<file path="src/rtl/my_axi4_lite_mst_pkg.sv">
// Shared types and constants for the command-driven AXI4-Lite master.
package my_axi4_lite_mst_pkg;

    // Storage widths for the latched command; the master slices them to its parameters.
    localparam int unsigned MAX_ADDR_W = 64;
    localparam int unsigned MAX_DATA_W = 64;
    localparam int unsigned MAX_STRB_W = MAX_DATA_W / 8;

    localparam logic [1:0] RESP_OKAY   = 2'b00;
    localparam logic [1:0] RESP_EXOKAY = 2'b01;
    localparam logic [1:0] RESP_SLVERR = 2'b10;
    localparam logic [1:0] RESP_DECERR = 2'b11;

    typedef enum logic [2:0] {
        ST_IDLE,
        ST_WR,
        ST_WR_RESP,
        ST_RD_ADDR,
        ST_RD_DATA,
        ST_RSP
    } state_e;

    typedef struct packed {
        logic                  wr;
        logic [MAX_ADDR_W-1:0] addr;
        logic [MAX_DATA_W-1:0] wdata;
        logic [MAX_STRB_W-1:0] wstrb;
    } cmd_t;

endpackage

</file>
<file path="src/rtl/aix4_lite_if.sv">
// AXI4-Lite bundle with master and slave views.
interface aix4_lite_if #(
    parameter int unsigned ADDR_BIT_WIDTH = 4,
    parameter int unsigned DATA_BIT_WIDTH = 32
);
    logic                          awvalid;
    logic                          awready;
    logic [ADDR_BIT_WIDTH-1:0]     awaddr;
    logic                          wvalid;
    logic                          wready;
    logic [DATA_BIT_WIDTH-1:0]     wdata;
    logic [DATA_BIT_WIDTH/8-1:0]   wstrb;
    logic                          bvalid;
    logic                          bready;
    logic [1:0]                    bresp;
    logic                          arvalid;
    logic                          arready;
    logic [ADDR_BIT_WIDTH-1:0]     araddr;
    logic                          rvalid;
    logic                          rready;
    logic [DATA_BIT_WIDTH-1:0]     rdata;
    logic [1:0]                    rresp;

    modport mst_port (
        output awvalid, awaddr, wvalid, wdata, wstrb, bready, arvalid, araddr, rready,
        input  awready, wready, bvalid, bresp, arready, rvalid, rdata, rresp
    );

    modport slv_port (
        input  awvalid, awaddr, wvalid, wdata, wstrb, bready, arvalid, araddr, rready,
        output awready, wready, bvalid, bresp, arready, rvalid, rdata, rresp
    );
endinterface

</file>
<file path="src/rtl/my_axi4_lite_cmd_mst.sv">
// Command-driven AXI4-Lite master: one register access per command, one
// transaction outstanding, response returned with a saturating latency count.
module my_axi4_lite_cmd_mst
    import my_axi4_lite_mst_pkg::*;
#(
    parameter int unsigned ADDR_BIT_WIDTH = 4,
    parameter int unsigned DATA_BIT_WIDTH = 32,
    parameter int unsigned LAT_BIT_WIDTH  = 8
) (
    input  logic                        i_clk,
    input  logic                        i_async_rst_n,
    input  logic                        i_cmd_valid,
    output logic                        o_cmd_ready,
    input  logic                        i_cmd_wr,
    input  logic [ADDR_BIT_WIDTH-1:0]   i_cmd_addr,
    input  logic [DATA_BIT_WIDTH-1:0]   i_cmd_wdata,
    input  logic [DATA_BIT_WIDTH/8-1:0] i_cmd_wstrb,
    output logic                        o_rsp_valid,
    input  logic                        i_rsp_ready,
    output logic                        o_rsp_wr,
    output logic [DATA_BIT_WIDTH-1:0]   o_rsp_rdata,
    output logic [1:0]                  o_rsp_resp,
    output logic [LAT_BIT_WIDTH-1:0]    o_rsp_lat,
    aix4_lite_if.mst_port               if_m_axi4_lite
);

    localparam int unsigned STRB_W = DATA_BIT_WIDTH / 8;
    localparam logic [LAT_BIT_WIDTH-1:0] LAT_MAX = '1;

    if (DATA_BIT_WIDTH != 32 && DATA_BIT_WIDTH != 64) begin : g_bad_data_w
        $error("my_axi4_lite_cmd_mst: DATA_BIT_WIDTH must be 32 or 64");
    end
    if (ADDR_BIT_WIDTH > MAX_ADDR_W) begin : g_bad_addr_max
        $error("my_axi4_lite_cmd_mst: ADDR_BIT_WIDTH exceeds command storage");
    end
    if (int'(if_m_axi4_lite.ADDR_BIT_WIDTH) != int'(ADDR_BIT_WIDTH)) begin : g_bad_if_addr
        $error("my_axi4_lite_cmd_mst: ADDR_BIT_WIDTH differs from interface");
    end
    if (int'(if_m_axi4_lite.DATA_BIT_WIDTH) != int'(DATA_BIT_WIDTH)) begin : g_bad_if_data
        $error("my_axi4_lite_cmd_mst: DATA_BIT_WIDTH differs from interface");
    end

    state_e                     r_state;
    state_e                     w_state_nxt;
    cmd_t                       r_cmd;
    logic                       r_awvalid;
    logic                       r_wvalid;
    logic                       r_bready;
    logic                       r_arvalid;
    logic                       r_rready;
    logic                       r_aw_done;
    logic                       r_w_done;
    logic                       r_rsp_valid;
    logic                       r_rsp_wr;
    logic [DATA_BIT_WIDTH-1:0]  r_rsp_rdata;
    logic [1:0]                 r_rsp_resp;
    logic [LAT_BIT_WIDTH-1:0]   r_lat;

    logic w_cmd_hs, w_aw_hs, w_w_hs, w_b_hs, w_ar_hs, w_r_hs, w_rsp_hs;
    logic w_aw_done, w_w_done, w_active, w_unused_cmd;

    assign w_cmd_hs  = i_cmd_valid && o_cmd_ready;
    assign w_aw_hs   = r_awvalid && if_m_axi4_lite.awready;
    assign w_w_hs    = r_wvalid && if_m_axi4_lite.wready;
    assign w_b_hs    = r_bready && if_m_axi4_lite.bvalid;
    assign w_ar_hs   = r_arvalid && if_m_axi4_lite.arready;
    assign w_r_hs    = r_rready && if_m_axi4_lite.rvalid;
    assign w_rsp_hs  = r_rsp_valid && i_rsp_ready;
    assign w_aw_done = r_aw_done || w_aw_hs;
    assign w_w_done  = r_w_done || w_w_hs;
    assign w_active  = (r_state == ST_WR) || (r_state == ST_WR_RESP) ||
                       (r_state == ST_RD_ADDR) || (r_state == ST_RD_DATA);

    // Command storage is sized for the widest build; the upper bits stay zero.
    assign w_unused_cmd = ^r_cmd;

    assign o_cmd_ready = (r_state == ST_IDLE);
    assign o_rsp_valid = r_rsp_valid;
    assign o_rsp_wr    = r_rsp_wr;
    assign o_rsp_rdata = r_rsp_rdata;
    assign o_rsp_resp  = r_rsp_resp;
    assign o_rsp_lat   = r_lat;

    assign if_m_axi4_lite.awvalid = r_awvalid;
    assign if_m_axi4_lite.awaddr  = ADDR_BIT_WIDTH'(r_cmd.addr);
    assign if_m_axi4_lite.wvalid  = r_wvalid;
    assign if_m_axi4_lite.wdata   = DATA_BIT_WIDTH'(r_cmd.wdata);
    assign if_m_axi4_lite.wstrb   = STRB_W'(r_cmd.wstrb);
    assign if_m_axi4_lite.bready  = r_bready;
    assign if_m_axi4_lite.arvalid = r_arvalid;
    assign if_m_axi4_lite.araddr  = ADDR_BIT_WIDTH'(r_cmd.addr);
    assign if_m_axi4_lite.rready  = r_rready;

    // State register.
    always_ff @(posedge i_clk or negedge i_async_rst_n) begin
        if (!i_async_rst_n) r_state <= ST_IDLE;
        else                r_state <= w_state_nxt;
    end

    // Next-state decode from the channel handshakes.
    always_comb begin
        w_state_nxt = r_state;
        unique case (r_state)
            ST_IDLE:    if (w_cmd_hs) w_state_nxt = i_cmd_wr ? ST_WR : ST_RD_ADDR;
            ST_WR:      if (w_aw_done && w_w_done) w_state_nxt = ST_WR_RESP;
            ST_WR_RESP: if (w_b_hs) w_state_nxt = ST_RSP;
            ST_RD_ADDR: if (w_ar_hs) w_state_nxt = ST_RD_DATA;
            ST_RD_DATA: if (w_r_hs) w_state_nxt = ST_RSP;
            ST_RSP:     if (w_rsp_hs) w_state_nxt = ST_IDLE;
            default:    w_state_nxt = ST_IDLE;
        endcase
    end

    // Registered AXI channel controls, command latch, response capture and latency count.
    always_ff @(posedge i_clk or negedge i_async_rst_n) begin
        if (!i_async_rst_n) begin
            r_cmd       <= '0;
            r_awvalid   <= 1'b0;
            r_wvalid    <= 1'b0;
            r_bready    <= 1'b0;
            r_arvalid   <= 1'b0;
            r_rready    <= 1'b0;
            r_aw_done   <= 1'b0;
            r_w_done    <= 1'b0;
            r_rsp_valid <= 1'b0;
            r_rsp_wr    <= 1'b0;
            r_rsp_rdata <= '0;
            r_rsp_resp  <= RESP_OKAY;
            r_lat       <= '0;
        end else begin
            if (w_active && r_lat != LAT_MAX) r_lat <= r_lat + 1'b1;
            unique case (r_state)
                ST_IDLE: if (w_cmd_hs) begin
                    r_cmd.wr    <= i_cmd_wr;
                    r_cmd.addr  <= MAX_ADDR_W'(i_cmd_addr);
                    r_cmd.wdata <= MAX_DATA_W'(i_cmd_wdata);
                    r_cmd.wstrb <= MAX_STRB_W'(i_cmd_wstrb);
                    r_lat       <= '0;
                    r_aw_done   <= 1'b0;
                    r_w_done    <= 1'b0;
                    r_awvalid   <= i_cmd_wr;
                    r_wvalid    <= i_cmd_wr;
                    r_arvalid   <= !i_cmd_wr;
                end
                ST_WR: begin
                    if (w_aw_hs) begin
                        r_awvalid <= 1'b0;
                        r_aw_done <= 1'b1;
                    end
                    if (w_w_hs) begin
                        r_wvalid <= 1'b0;
                        r_w_done <= 1'b1;
                    end
                    if (w_aw_done && w_w_done) r_bready <= 1'b1;
                end
                ST_WR_RESP: if (w_b_hs) begin
                    r_bready    <= 1'b0;
                    r_rsp_valid <= 1'b1;
                    r_rsp_wr    <= 1'b1;
                    r_rsp_rdata <= '0;
                    r_rsp_resp  <= if_m_axi4_lite.bresp;
                end
                ST_RD_ADDR: if (w_ar_hs) begin
                    r_arvalid <= 1'b0;
                    r_rready  <= 1'b1;
                end
                ST_RD_DATA: if (w_r_hs) begin
                    r_rready    <= 1'b0;
                    r_rsp_valid <= 1'b1;
                    r_rsp_wr    <= 1'b0;
                    r_rsp_rdata <= if_m_axi4_lite.rdata;
                    r_rsp_resp  <= if_m_axi4_lite.rresp;
                end
                ST_RSP: if (w_rsp_hs) r_rsp_valid <= 1'b0;
                default: ;
            endcase
        end
    end

endmodule

</file>
<file path="src/flat_wrapper.sv">
// flat-port wrapper written by rule: the top's interface ports become plain ports
module my_axi4_lite_cmd_mst_flat import my_axi4_lite_mst_pkg::*;
#(
    parameter int unsigned ADDR_BIT_WIDTH = 4,
    parameter int unsigned DATA_BIT_WIDTH = 32,
    parameter int unsigned LAT_BIT_WIDTH  = 8
)
  (i_clk, i_async_rst_n, i_cmd_valid, o_cmd_ready, i_cmd_wr, i_cmd_addr, i_cmd_wdata, i_cmd_wstrb, o_rsp_valid, i_rsp_ready, o_rsp_wr, o_rsp_rdata, o_rsp_resp, o_rsp_lat, if_m_axi4_lite_awvalid, if_m_axi4_lite_awaddr, if_m_axi4_lite_wvalid, if_m_axi4_lite_wdata, if_m_axi4_lite_wstrb, if_m_axi4_lite_bready, if_m_axi4_lite_arvalid, if_m_axi4_lite_araddr, if_m_axi4_lite_rready, if_m_axi4_lite_awready, if_m_axi4_lite_wready, if_m_axi4_lite_bvalid, if_m_axi4_lite_bresp, if_m_axi4_lite_arready, if_m_axi4_lite_rvalid, if_m_axi4_lite_rdata, if_m_axi4_lite_rresp);
  aix4_lite_if #(.ADDR_BIT_WIDTH(ADDR_BIT_WIDTH), .DATA_BIT_WIDTH(DATA_BIT_WIDTH)) if_m_axi4_lite_i ();
  input  logic i_clk;
  input  logic i_async_rst_n;
  input  logic i_cmd_valid;
  output logic o_cmd_ready;
  input  logic i_cmd_wr;
  input  logic [ADDR_BIT_WIDTH-1:0] i_cmd_addr;
  input  logic [DATA_BIT_WIDTH-1:0] i_cmd_wdata;
  input  logic [DATA_BIT_WIDTH/8-1:0] i_cmd_wstrb;
  output logic o_rsp_valid;
  input  logic i_rsp_ready;
  output logic o_rsp_wr;
  output logic [DATA_BIT_WIDTH-1:0] o_rsp_rdata;
  output logic [1:0] o_rsp_resp;
  output logic [LAT_BIT_WIDTH-1:0] o_rsp_lat;
  output wire logic [$bits(if_m_axi4_lite_i.awvalid)-1:0] if_m_axi4_lite_awvalid;
  output wire logic [$bits(if_m_axi4_lite_i.awaddr)-1:0] if_m_axi4_lite_awaddr;
  output wire logic [$bits(if_m_axi4_lite_i.wvalid)-1:0] if_m_axi4_lite_wvalid;
  output wire logic [$bits(if_m_axi4_lite_i.wdata)-1:0] if_m_axi4_lite_wdata;
  output wire logic [$bits(if_m_axi4_lite_i.wstrb)-1:0] if_m_axi4_lite_wstrb;
  output wire logic [$bits(if_m_axi4_lite_i.bready)-1:0] if_m_axi4_lite_bready;
  output wire logic [$bits(if_m_axi4_lite_i.arvalid)-1:0] if_m_axi4_lite_arvalid;
  output wire logic [$bits(if_m_axi4_lite_i.araddr)-1:0] if_m_axi4_lite_araddr;
  output wire logic [$bits(if_m_axi4_lite_i.rready)-1:0] if_m_axi4_lite_rready;
  input wire logic [$bits(if_m_axi4_lite_i.awready)-1:0] if_m_axi4_lite_awready;
  input wire logic [$bits(if_m_axi4_lite_i.wready)-1:0] if_m_axi4_lite_wready;
  input wire logic [$bits(if_m_axi4_lite_i.bvalid)-1:0] if_m_axi4_lite_bvalid;
  input wire logic [$bits(if_m_axi4_lite_i.bresp)-1:0] if_m_axi4_lite_bresp;
  input wire logic [$bits(if_m_axi4_lite_i.arready)-1:0] if_m_axi4_lite_arready;
  input wire logic [$bits(if_m_axi4_lite_i.rvalid)-1:0] if_m_axi4_lite_rvalid;
  input wire logic [$bits(if_m_axi4_lite_i.rdata)-1:0] if_m_axi4_lite_rdata;
  input wire logic [$bits(if_m_axi4_lite_i.rresp)-1:0] if_m_axi4_lite_rresp;
  assign if_m_axi4_lite_awvalid = if_m_axi4_lite_i.awvalid;
  assign if_m_axi4_lite_awaddr = if_m_axi4_lite_i.awaddr;
  assign if_m_axi4_lite_wvalid = if_m_axi4_lite_i.wvalid;
  assign if_m_axi4_lite_wdata = if_m_axi4_lite_i.wdata;
  assign if_m_axi4_lite_wstrb = if_m_axi4_lite_i.wstrb;
  assign if_m_axi4_lite_bready = if_m_axi4_lite_i.bready;
  assign if_m_axi4_lite_arvalid = if_m_axi4_lite_i.arvalid;
  assign if_m_axi4_lite_araddr = if_m_axi4_lite_i.araddr;
  assign if_m_axi4_lite_rready = if_m_axi4_lite_i.rready;
  assign if_m_axi4_lite_i.awready = if_m_axi4_lite_awready;
  assign if_m_axi4_lite_i.wready = if_m_axi4_lite_wready;
  assign if_m_axi4_lite_i.bvalid = if_m_axi4_lite_bvalid;
  assign if_m_axi4_lite_i.bresp = if_m_axi4_lite_bresp;
  assign if_m_axi4_lite_i.arready = if_m_axi4_lite_arready;
  assign if_m_axi4_lite_i.rvalid = if_m_axi4_lite_rvalid;
  assign if_m_axi4_lite_i.rdata = if_m_axi4_lite_rdata;
  assign if_m_axi4_lite_i.rresp = if_m_axi4_lite_rresp;
  my_axi4_lite_cmd_mst #(.ADDR_BIT_WIDTH(ADDR_BIT_WIDTH), .DATA_BIT_WIDTH(DATA_BIT_WIDTH), .LAT_BIT_WIDTH(LAT_BIT_WIDTH)) u_core (.i_clk(i_clk), .i_async_rst_n(i_async_rst_n), .i_cmd_valid(i_cmd_valid), .o_cmd_ready(o_cmd_ready), .i_cmd_wr(i_cmd_wr), .i_cmd_addr(i_cmd_addr), .i_cmd_wdata(i_cmd_wdata), .i_cmd_wstrb(i_cmd_wstrb), .o_rsp_valid(o_rsp_valid), .i_rsp_ready(i_rsp_ready), .o_rsp_wr(o_rsp_wr), .o_rsp_rdata(o_rsp_rdata), .o_rsp_resp(o_rsp_resp), .o_rsp_lat(o_rsp_lat), .if_m_axi4_lite(if_m_axi4_lite_i));
endmodule
</file>
<file path="config.mk">
export PLATFORM = asap7
export DESIGN_NAME = my_axi4_lite_cmd_mst_flat
export DESIGN_NICKNAME = d
export VERILOG_FILES = /design/src/rtl/my_axi4_lite_mst_pkg.sv /design/src/rtl/aix4_lite_if.sv /design/src/rtl/my_axi4_lite_cmd_mst.sv /design/src/flat_wrapper.sv
export SDC_FILE = /design/constraint.sdc
export NUM_CORES = 1
export LEC_CHECK = 0
export BUFFER_PORTS_ARGS = -buffer_cell BUFx4_ASAP7_75t_R
export CAP_MARGIN = 25
export CORE_ASPECT_RATIO = 0.75
export CORE_MARGIN = 1.5
export CORE_UTILIZATION = 56
export CORNER = TC
export CTS_BUF_LIST = BUFx2_ASAP7_75t_R BUFx4_ASAP7_75t_R BUFx8_ASAP7_75t_R
export DETAILED_ROUTE_END_ITERATION = 16
export PLACE_DENSITY = 0.87
export SYNTH_ARGS = -nofsm -noshare
export SYNTH_HDL_FRONTEND = slang
export SYNTH_SLANG_ARGS = --single-unit
</file>
<file path="constraint.sdc">
# times in ps, capacitances in fF
create_clock -name i_clk -period 455 [get_ports i_clk]
set_clock_uncertainty 5 [all_clocks]
set_input_delay 91 -clock i_clk [delete_from_list [all_inputs] [get_ports i_clk]]
set_output_delay 91 -clock i_clk [all_outputs]
set_load 5 [all_outputs]
</file>
==> flow_summary_export.csv, run 1 <==
group,metric,value,unit
drt,vias,4930,
sta,fmax,2415,MHz
grt,grt_max_degree,95,
power_and_ir_drop,pwr-share-clk,0.093,
synth,syn_inst,420,
clock_network,cts_hold_buf,0,
placement,io_buffers,179,
worst_hold_path,hp-class,"in2reg",
clock_network,postCtsSetupBuffers,0,
layout,multi_input_area,20.67,µm²
power_and_ir_drop,cellLeakagePower,62.08,nW
power_and_ir_drop,cellPowerDensity,16330,mW/mm²
clock_network,clk_pin_slew_worst_paths,29,ps
setup_path,cp-start-kind,"register",
clock_network,clkLatencyLatePin,65,ps
power_and_ir_drop,ir_worst_vdd,4.377,mV
drt,drt_wl_total,1534,µm
layout,n_antenna_cell,0,
layout,drive_gt1_frac,0.3839,
layout,areaGrowthSynthToFinish,37.51,%
clock_network,cts_tree,"built",
worst_hold_path,worstHoldEndpoint,"u_core.if_m_axi4_lite.arvalid",
grt,grt_use_total,0.1007,
layout,final_common_cell,"BUFx4",
synth,synth-simple-area-share,0.1259,
layout,nFillCells,509,
clock_network,clock_path_buffers,2,
synth,synth_compound_area_frac,0.1904,
sta,finalHoldViolCount,0,
sta,finalCriticalPeriod,414.1,ps
die,io_pins,180,
worst_hold_path,min_from,"i_cmd_wr",
synth,seq_area_frac_synth,0.5627,
grt,first_global_vias,4560,
drt,dr.pass1.iters,4,
power_and_ir_drop,swShare,0.4305,
setup_path,cp.arrival,318,ps
grt,gr-usage-m3,0.1973,
synth,ys_types,34,
setup_path,cp-end-kind,"primary output",
clock_network,cts_root_buffer,"BUFx4",
sta,worst_pin_slew,256.7,ps
sta,period_share,0.9102,
drt,ant_nets,0,
power_and_ir_drop,intPower,809.9,µW
setup_path,reg2regPathDepth,6,
drt,post_drt_wl_per_cell,2.043,µm
setup_path,path_max_fanout,20,
sta,tns,0,ps
drt,drcViolationCount,0,
sta,slew_headroom,0.1978,
synth,synth-seq-cells,94,
grt,use_m2,0.2158,
setup_path,r2r-start,"u_core.r_state[1]",
grt,use_m4,0.03945,
synth,syn_area,63.32,µm²
synth,synthAdderAreaFrac,0,
run,maxCapViolations,0,
grt,grt_pass1_wl,2405,µm
worst_hold_path,hold_depth,2,
placement,place_congestion,0.5703,
power_and_ir_drop,pwr-share-seq,0.309,
clock_network,numCtsBuffers,9,
sta,rsz0062_at_grt,"false",
synth,synth_warnings,1,
drt,viasPerCell,6.565,
layout,ff_latch_area,35.63,µm²
power_and_ir_drop,p_sw,612.3,µW
die,initial_core_util,0.5798,
layout,nets,766,
synth,synthXorXnorAreaFrac,0.01013,
die,die_w,15.28,µm
power_and_ir_drop,power,1.422,mW
sta,timing.final.max_slew_violations,0,
synth,syn_avg_cell_area,0.1508,µm²
layout,mostFrequentLayoutCells,"BUFx4 (188), INVx1 (97), DFFASRHQNx1 (94), TIEHIx1 (94), AND3x1 (45)",
setup_path,crit_type,"reg2out",
run_status,status,"completed",
setup_path,cp.required,359,ps
clock_network,cts_resized,0,
setup_path,r2r_slack,75,ps
die,dieArea,186.5,µm²
die,dieHeight,12.21,µm
power_and_ir_drop,comb_power_share,0.598,
grt,busiest_layer,"M2",
synth,synth_comb_area_leader,"compound AO/OA/AOI/OAI gates",
grt,gr-total-overflow,0,
die,core,109.2,µm²
setup_path,r2r-end,"u_core.o_rsp_rdata[10]",
clock_network,cts_sinks,94,
die,num_rows,33,
clock_network,cts_max_level,3,
sta,setup_viol,0,
drt,drtIter0Drc,204,
placement,hpwl,1195,µm
per-layer routing:
metal,routed length (µm),vias up
M1,-,1783
M2,498,2583
M3,718,429
M4,190,133
M5,126,2
M6,0,0
M7,0,-
worst max path at each step:
| stage | startpoint | slack (ps) | depth (start not counted) | end |
|---|---|---|---|---|
| 4_1_cts | u_core.r_state[2] | 42 | 3 | o_cmd_ready |
| 3_3_place_gp | u_core.r_state[1] | 98 | 6 | u_core.o_rsp_rdata[5] |
| 5_1_grt | u_core.r_state[2] | 26 | 3 | o_cmd_ready |
| 3_5_place_dp | u_core.r_state[1] | 87 | 6 | u_core.o_rsp_rdata[13] |
| 6_report | u_core.r_state[2] | 41 | 3 | o_cmd_ready |
| 2_1_floorplan | u_core.r_state[0] | 168 | 7 | u_core.r_state[2] |
power groups by stage:
stage	logic (mW)	clock network, mW	registers [mW]
2_1_floorplan	0.631	0	0.432
3_3_place_gp	0.840	0	0.444
6_report	0.851	0.132	0.439
4_1_cts	0.853	0.133	0.439
5_1_grt	0.882	0.141	0.445
3_5_place_dp	0.850	0	0.446
state kept, by name, summed over array words and instances (netlist names):
signal and flops:
u_core.if_m_axi4_lite.bready 1, u_core.r_state 3, u_core.if_m_axi4_lite.araddr 4, u_core.if_m_axi4_lite.arvalid 1, u_core.o_rsp_valid 1, u_core.o_rsp_lat 8
u_core.if_m_axi4_lite.awvalid 1, u_core.if_m_axi4_lite.wvalid 1, u_core.r_w_done 1, u_core.o_rsp_rdata 32, u_core.if_m_axi4_lite.rready 1, u_core.if_m_axi4_lite.wdata 32
u_core.o_rsp_wr 1, u_core.o_rsp_resp 2, u_core.r_aw_done 1, u_core.if_m_axi4_lite.wstrb 4
cell families after synthesis:
logic type                after synthesis
AOI/OAI and AO/OA                     107
xor gates and xnor gates                4
other                                   1
buffers and inverters                 128
and+or+nand+nor                        86
DFF                                    94
Yosys cell counts (all sizes together):
cell	count	share of area
DFFASRHQN	94	0.56
AO21	43	0.059
AO22	32	0.073
AOI211	2	0.0055
AND3	45	0.062
TIEHI	1	0.00069
NAND2	11	0.016
AND4	1	0.0016
OR4	3	0.0051
AOI21	5	0.0092
AND2	6	0.0092
AO32	4	0.0076
OR3	9	0.012
INV	99	0.069
OR2	2	0.0028
NOR3	2	0.0051
XNOR2	4	0.010
OAI21	5	0.0092
OA211	4	0.0074
BUF	29	0.041
NOR2	5	0.0078
AND5	1	0.0018
OA21	12	0.019
OR5	1	0.0018
area by class of cell:
class,instances,share of cell area
Clock buffer,10,0.01139
Inverter,99,0.05023
Sequential cell,94,0.4092
Clock inverter,6,0.006530
Timing Repair Buffer,185,0.2158
Tap cell,66,0.02210
Multi-Input combinational cell,197,0.2374
Tie cell,94,0.04722
worst max-delay path, stage by stage (launching register included):
cell and delay [ps]:
DFFASRHQNx1 108, AND3x1 58, BUFx3 43, BUFx4 41
stage by stage:
step	worst slack, ps	util	hold slack [ps]	area [µm²]	std cells
floorplan	168.2	-	49.84	67.39	513
global placement	97.70	0.7829	51.82	85.51	735
detailed placement	86.93	0.7829	53.14	85.51	735
CTS	42.03	0.7972	33.14	87.07	751
finish	40.88	0.7972	34.17	87.07	751
global route	26.43	0.7972	29.20	87.07	751
No activity file was read; power rests on OpenSTA's default activity.
==> run 2, diff against run 1 <==
--- a/config.mk
+++ b/config.mk
@@ -9,11 +9,11 @@
 export CAP_MARGIN = 25
 export CORE_ASPECT_RATIO = 0.75
 export CORE_MARGIN = 1.5
-export CORE_UTILIZATION = 56
+export CORE_UTILIZATION = 52
 export CORNER = TC
 export CTS_BUF_LIST = BUFx2_ASAP7_75t_R BUFx4_ASAP7_75t_R BUFx8_ASAP7_75t_R
 export DETAILED_ROUTE_END_ITERATION = 16
-export PLACE_DENSITY = 0.87
+export PLACE_DENSITY = 0.82
 export SYNTH_ARGS = -nofsm -noshare
 export SYNTH_HDL_FRONTEND = slang
 export SYNTH_SLANG_ARGS = --single-unit
==> constraint.sdc (replaced) <==
# times in ps, capacitances in fF
create_clock -name i_clk -period 385 [get_ports i_clk]
set_clock_uncertainty 5 [all_clocks]
set_input_delay 77 -clock i_clk [delete_from_list [all_inputs] [get_ports i_clk]]
set_output_delay 77 -clock i_clk [all_outputs]
set_load 5 [all_outputs]
==> run 2 against run 1 <==
Clock-buffer cell count fell by 1. Total power rose by 19%. Final area rose by 0.79%. Via count rose by 1.2%. Largest cell class unchanged.
==> flow_summary_export.csv, run 2 (synthesis gave the netlist of run 1 again) <==
group,metric,value,unit
die,initial_core_util,0.5436,
sta,fmax,2674,MHz
clock_network,cts_sinks,94,
sta,timing.final.max_slew_violations,0,
layout,n_antenna_cell,0,
layout,final_util,0.7533,
power_and_ir_drop,cellPowerDensity,19270,mW/mm²
setup_path,cp.required,303,ps
grt,grt_use_total,0.09307,
placement,place_congestion,0.5601,
layout,final_common_cell,"BUFx4",
sta,tns,0,ps
layout,mostFrequentLayoutCells,"BUFx4 (188), INVx1 (97), DFFASRHQNx1 (94), TIEHIx1 (94), AND3x1 (45)",
placement,io_buffers,179,
grt,grt_pass1_wl,2368,µm
setup_path,cp-end-kind,"primary output",
layout,areaGrowthSynthToFinish,38.59,%
sta,worst_pin_slew,252.7,ps
sta,rsz0062_at_grt,"false",
sta,slew_headroom,0.2103,
sta,setup_viol,0,
drt,dr.pass1.iters,3,
drt,drcViolationCount,0,
sta,layout_setup_ws,11.06,ps
setup_path,path_max_fanout,22,
sta,finalHoldViolCount,0,
clock_network,cts_max_level,3,
sta,period_share,0.9713,
power_and_ir_drop,cellLeakagePower,63.12,nW
setup_path,crit_type,"reg2out",
clock_network,cts_hold_buf,0,
run,maxCapViolations,0,
die,dieHeight,12.56,µm
drt,vias,4991,
placement,pre_cts_ws,44.50,ps
drt,m3_length,710,µm
setup_path,cp-start-kind,"register",
grt,gr-total-overflow,0,
die,core,116.5,µm²
layout,drive_gt1_frac,0.3893,
clock_network,clock_path_buffers,2,
grt,first_global_vias,4487,
drt,route.m4.wl,200,µm
die,num_rows,34,
clock_network,numCtsBuffers,9,
drt,viasPerCell,6.576,
drt,post_drt_wl_per_cell,2.032,µm
clock_network,cts_root_buffer,"BUFx4",
grt,grt_max_degree,95,
layout,nets,772,
die,dieArea,197.7,µm²
clock_network,clkLatencyLatePin,65,ps
drt,drtIter0Drc,225,
die,die_w,15.74,µm
placement,hpwl,1195,µm
run_status,status,"completed",
drt,wl_m2,520,µm
die,io_pins,180,
drt,ant_nets,0,
setup_path,cp.arrival,292,ps
drt,drt_wl_total,1542,µm
worst_hold_path,hp-class,"in2reg",
clock_network,cts_tree,"built",
sta,finalCriticalPeriod,373.9,ps
power_and_ir_drop,ir_worst_vdd,5.914,mV
clock_network,clk_pin_slew_worst_paths,29,ps
-- run 2: per-layer routing --
metal,part of all wire,track usage,vias to the layer above
M3,0.46,0.1750,450
M2,0.34,0.2081,2610
M5,0.072,0.04302,0
M7,0,0,-
M4,0.13,0.03437,136
M6,0,0,0
M1,-,-,1795
-- run 2: worst paths after layout --
kind                              startpoint  cells after the start  slack [ps]                       endpoint
max                        u_core.r_state[0]                      4          11                    o_cmd_ready
min                                 i_cmd_wr                      2          20  u_core.if_m_axi4_lite.arvalid
max reg2reg                u_core.r_state[1]                      7          53         u_core.o_rsp_rdata[17]
min reg2reg                  u_core.o_rsp_wr                      1          51                u_core.o_rsp_wr
max in group asynchronous      i_async_rst_n                      1         264         u_core.o_rsp_rdata[11]
min in group asynchronous      i_async_rst_n                      1          39         u_core.o_rsp_rdata[24]
-- run 2: final cells by class --
cell class,instances,area (µm²)
Clock inverter,7,0.5978
Timing Repair Buffer,191,19.46
Multi-Input combinational cell,197,20.67
Fill cell,611,28.74
Tie cell,94,4.112
Inverter,99,4.374
Tap cell,68,1.983
Clock buffer,9,0.9185
Sequential cell,94,35.63
-- run 2: repair_timing --
action,in CTS,in global routing
endpoints found under the setup margin,0,1
gates resized for setup,0,1
setup buffers,0,2
-- run 2: critical path, stage by stage (launching register included) --
cell and delay [ps]:
DFFASRHQNx1 72, BUFx3 36, AND3x1 39, BUFx4f 36, BUFx4 39
-- run 2: where the power goes --
group	total (mW)	internal [mW]	switching, mW
Combinational	1.03	0.462	0.564
Clock	0.155	0.0514	0.103
Sequential	0.511	0.454	0.0564
Total	1.69	0.967	0.724
-- run 2: metrics by stage --
| step | power [mW] | cells | area [µm²] | hold WS (ps) |
|---|---|---|---|---|
| floorplan | 1.256 | 513 | 67.39 | 49.84 |
| global placement | 1.532 | 741 | 86.04 | 52.67 |
| detailed placement | 1.543 | 741 | 86.04 | 52.48 |
| CTS | 1.694 | 757 | 87.55 | 18.46 |
| global route | 1.748 | 759 | 87.76 | 17.62 |
| finish | 1.691 | 759 | 87.76 | 20.33 |
==> run 3, diff against run 2 <==
--- a/config.mk
+++ b/config.mk
@@ -13,6 +13,7 @@
 export CORNER = TC
 export CTS_BUF_LIST = BUFx2_ASAP7_75t_R BUFx4_ASAP7_75t_R BUFx8_ASAP7_75t_R
 export DETAILED_ROUTE_END_ITERATION = 16
+export MAX_ROUTING_LAYER = M5
 export PLACE_DENSITY = 0.82
 export SYNTH_ARGS = -nofsm -noshare
 export SYNTH_HDL_FRONTEND = slang
==> run 3 against run 2 <==
Critical path depth shrank 1. Register-to-register slack lost 2 ps. Fmax increased by 2.6%. Combinational power hardly changed. Sequential share of layout area about the same. Global-route usage increased by 3.1 points. Non-clock buffer count stayed put. Routed wire length rose by 1.1%. Worst hold slack better by 0.43 ps. Critical path type unchanged.
==> flow_summary_export.csv, run 3 (synthesis gave the netlist of run 1 again) <==
group,metric,value,unit
power_and_ir_drop,cellPowerDensity,19280,mW/mm²
die,dieHeight,12.56,µm
power_and_ir_drop,ir_worst_vdd,6.070,mV
layout,nets,772,
worst_hold_path,hp-class,"in2reg",
clock_network,cts_hold_buf,0,
grt,gr-total-overflow,0,
clock_network,cts_max_level,3,
placement,hpwl,1224,µm
setup_path,cp-start-kind,"register",
setup_path,critPathBufInv,2,
layout,nFillCells,623,
grt,grt_use_total,0.1242,
layout,final_util,0.7529,
sta,period_share,0.9465,
drt,drtIter0Drc,141,
setup_path,r2r_slack,50,ps
sta,slew_headroom,0.1846,
run_status,status,"completed",
worst_hold_path,worstHoldEndpoint,"u_core.if_m_axi4_lite.arvalid",
sta,setup_viol,0,
setup_path,r2r-start,"u_core.r_state[1]",
clock_network,numCtsBuffers,9,
clock_network,clock_path_buffers,2,
layout,mostFrequentLayoutCells,"BUFx4 (188), INVx1 (97), DFFASRHQNx1 (94), TIEHIx1 (94), AND3x1 (45)",
placement,place_congestion,0.6242,
setup_path,reg2regPathDepth,7,
clock_network,clk_pin_slew_worst_paths,29,ps
drt,drcViolationCount,0,
sta,finalCriticalPeriod,364.4,ps
setup_path,cp.arrival,282,ps
drt,ant_nets,0,
layout,areaGrowthSynthToFinish,38.52,%
power_and_ir_drop,cellLeakagePower,62.98,nW
setup_path,r2r-end,"u_core.o_rsp_rdata[13]",
setup_path,cp.required,303,ps
die,die_w,15.74,µm
setup_path,crit_type,"reg2out",
power_and_ir_drop,power,1.692,mW
drt,drt_wl_total,1559,µm
grt,first_global_vias,4692,
clock_network,cts_tree,"built",
die,initial_core_util,0.5436,
layout,final_common_cell,"BUFx4",
setup_path,cpPeakStageDelay,88,ps
clock_network,cts_resized,0,
placement,io_buffers,179,
worst_hold_path,min_from,"i_cmd_wr",
sta,timing.final.max_slew_violations,0,
sta,rsz0062_at_grt,"false",
run,maxCapViolations,0,
layout,n_antenna_cell,0,
clock_network,cts_sinks,94,
grt,grt_max_degree,95,
die,io_pins,180,
sta,fmax,2744,MHz
grt,grt_pass1_wl,2423,µm
clock_network,postCtsSetupBuffers,0,
drt,vias,4956,
clock_network,clkLatencyLatePin,65,ps
die,dieArea,197.7,µm²
setup_path,critical-path-top-delay-family,"flip-flops",
drt,viasPerCell,6.530,
worst_hold_path,hold_depth,2,
setup_path,path_cells,"AND3x1, BUFx3, BUFx4",
setup_path,path_max_fanout,22,
die,num_rows,34,
layout,drive_gt1_frac,0.3893,
clock_network,cts_root_buffer,"BUFx4",
sta,worst_pin_slew,260.9,ps
sta,finalHoldViolCount,0,
drt,dr.pass1.iters,4,
sta,tns,0,ps
sta,hold_ws,20.76,ps
drt,post_drt_wl_per_cell,2.054,µm
die,core,116.5,µm²
setup_path,cp-end-kind,"primary output",
setup_path,slowest_stage,"DFFASRHQNx1",
## run 3: area by class of cell
| class | count | area, µm² | area share |
|---|---|---|---|
| Inverter | 99 | 4.374 | 0.04987 |
| Clock inverter | 6 | 0.5686 | 0.006483 |
| Clock buffer | 10 | 0.9914 | 0.01130 |
| Timing Repair Buffer | 191 | 19.38 | 0.2209 |
| Sequential cell | 94 | 35.63 | 0.4062 |
| Tie cell | 94 | 4.112 | 0.04687 |
| Tap cell | 68 | 1.983 | 0.02261 |
| Multi-Input combinational cell | 197 | 20.67 | 0.2357 |
## run 3: how the worst max path moves through the flow
stage | from | end | slack (ps) | depth (start not counted)
after global routing | u_core.r_state[0] | o_cmd_ready | 9 | 3
after floorplan | u_core.r_state[0] | u_core.r_state[2] | 98 | 7
after CTS | u_core.r_state[1] | o_cmd_ready | 5 | 3
final | u_core.r_state[0] | o_cmd_ready | 21 | 3
after detailed placement | u_core.r_state[1] | u_core.o_rsp_rdata[31] | 49 | 6
after global placement | u_core.r_state[1] | u_core.o_rsp_resp[0] | 60 | 7
## run 3: metal layers
metal	routed length, µm	part of all wire	GRT usage
M7	0	0	-
M6	0	0	-
M5	133	0.085	0.04972
M4	142	0.091	0.03179
M3	712	0.46	0.1778
M2	570	0.37	0.2129
## run 3: stage by stage
step	instance area (µm²)	instances	setup WS, ps
finish	87.71	759	20.59
CTS	87.45	756	5.080
floorplan	67.39	513	98.18
global placement	85.89	740	60.34
global route	87.71	759	9.110
detailed placement	85.89	740	49.38
## run 3: power breakdown
group | leakage, nW | total, mW | switching [mW] | internal, mW
registers | 15.6 | 0.513 | 0.0589 | 0.454
clock network | 1.83 | 0.157 | 0.104 | 0.0537
logic | 45.5 | 1.02 | 0.562 | 0.459
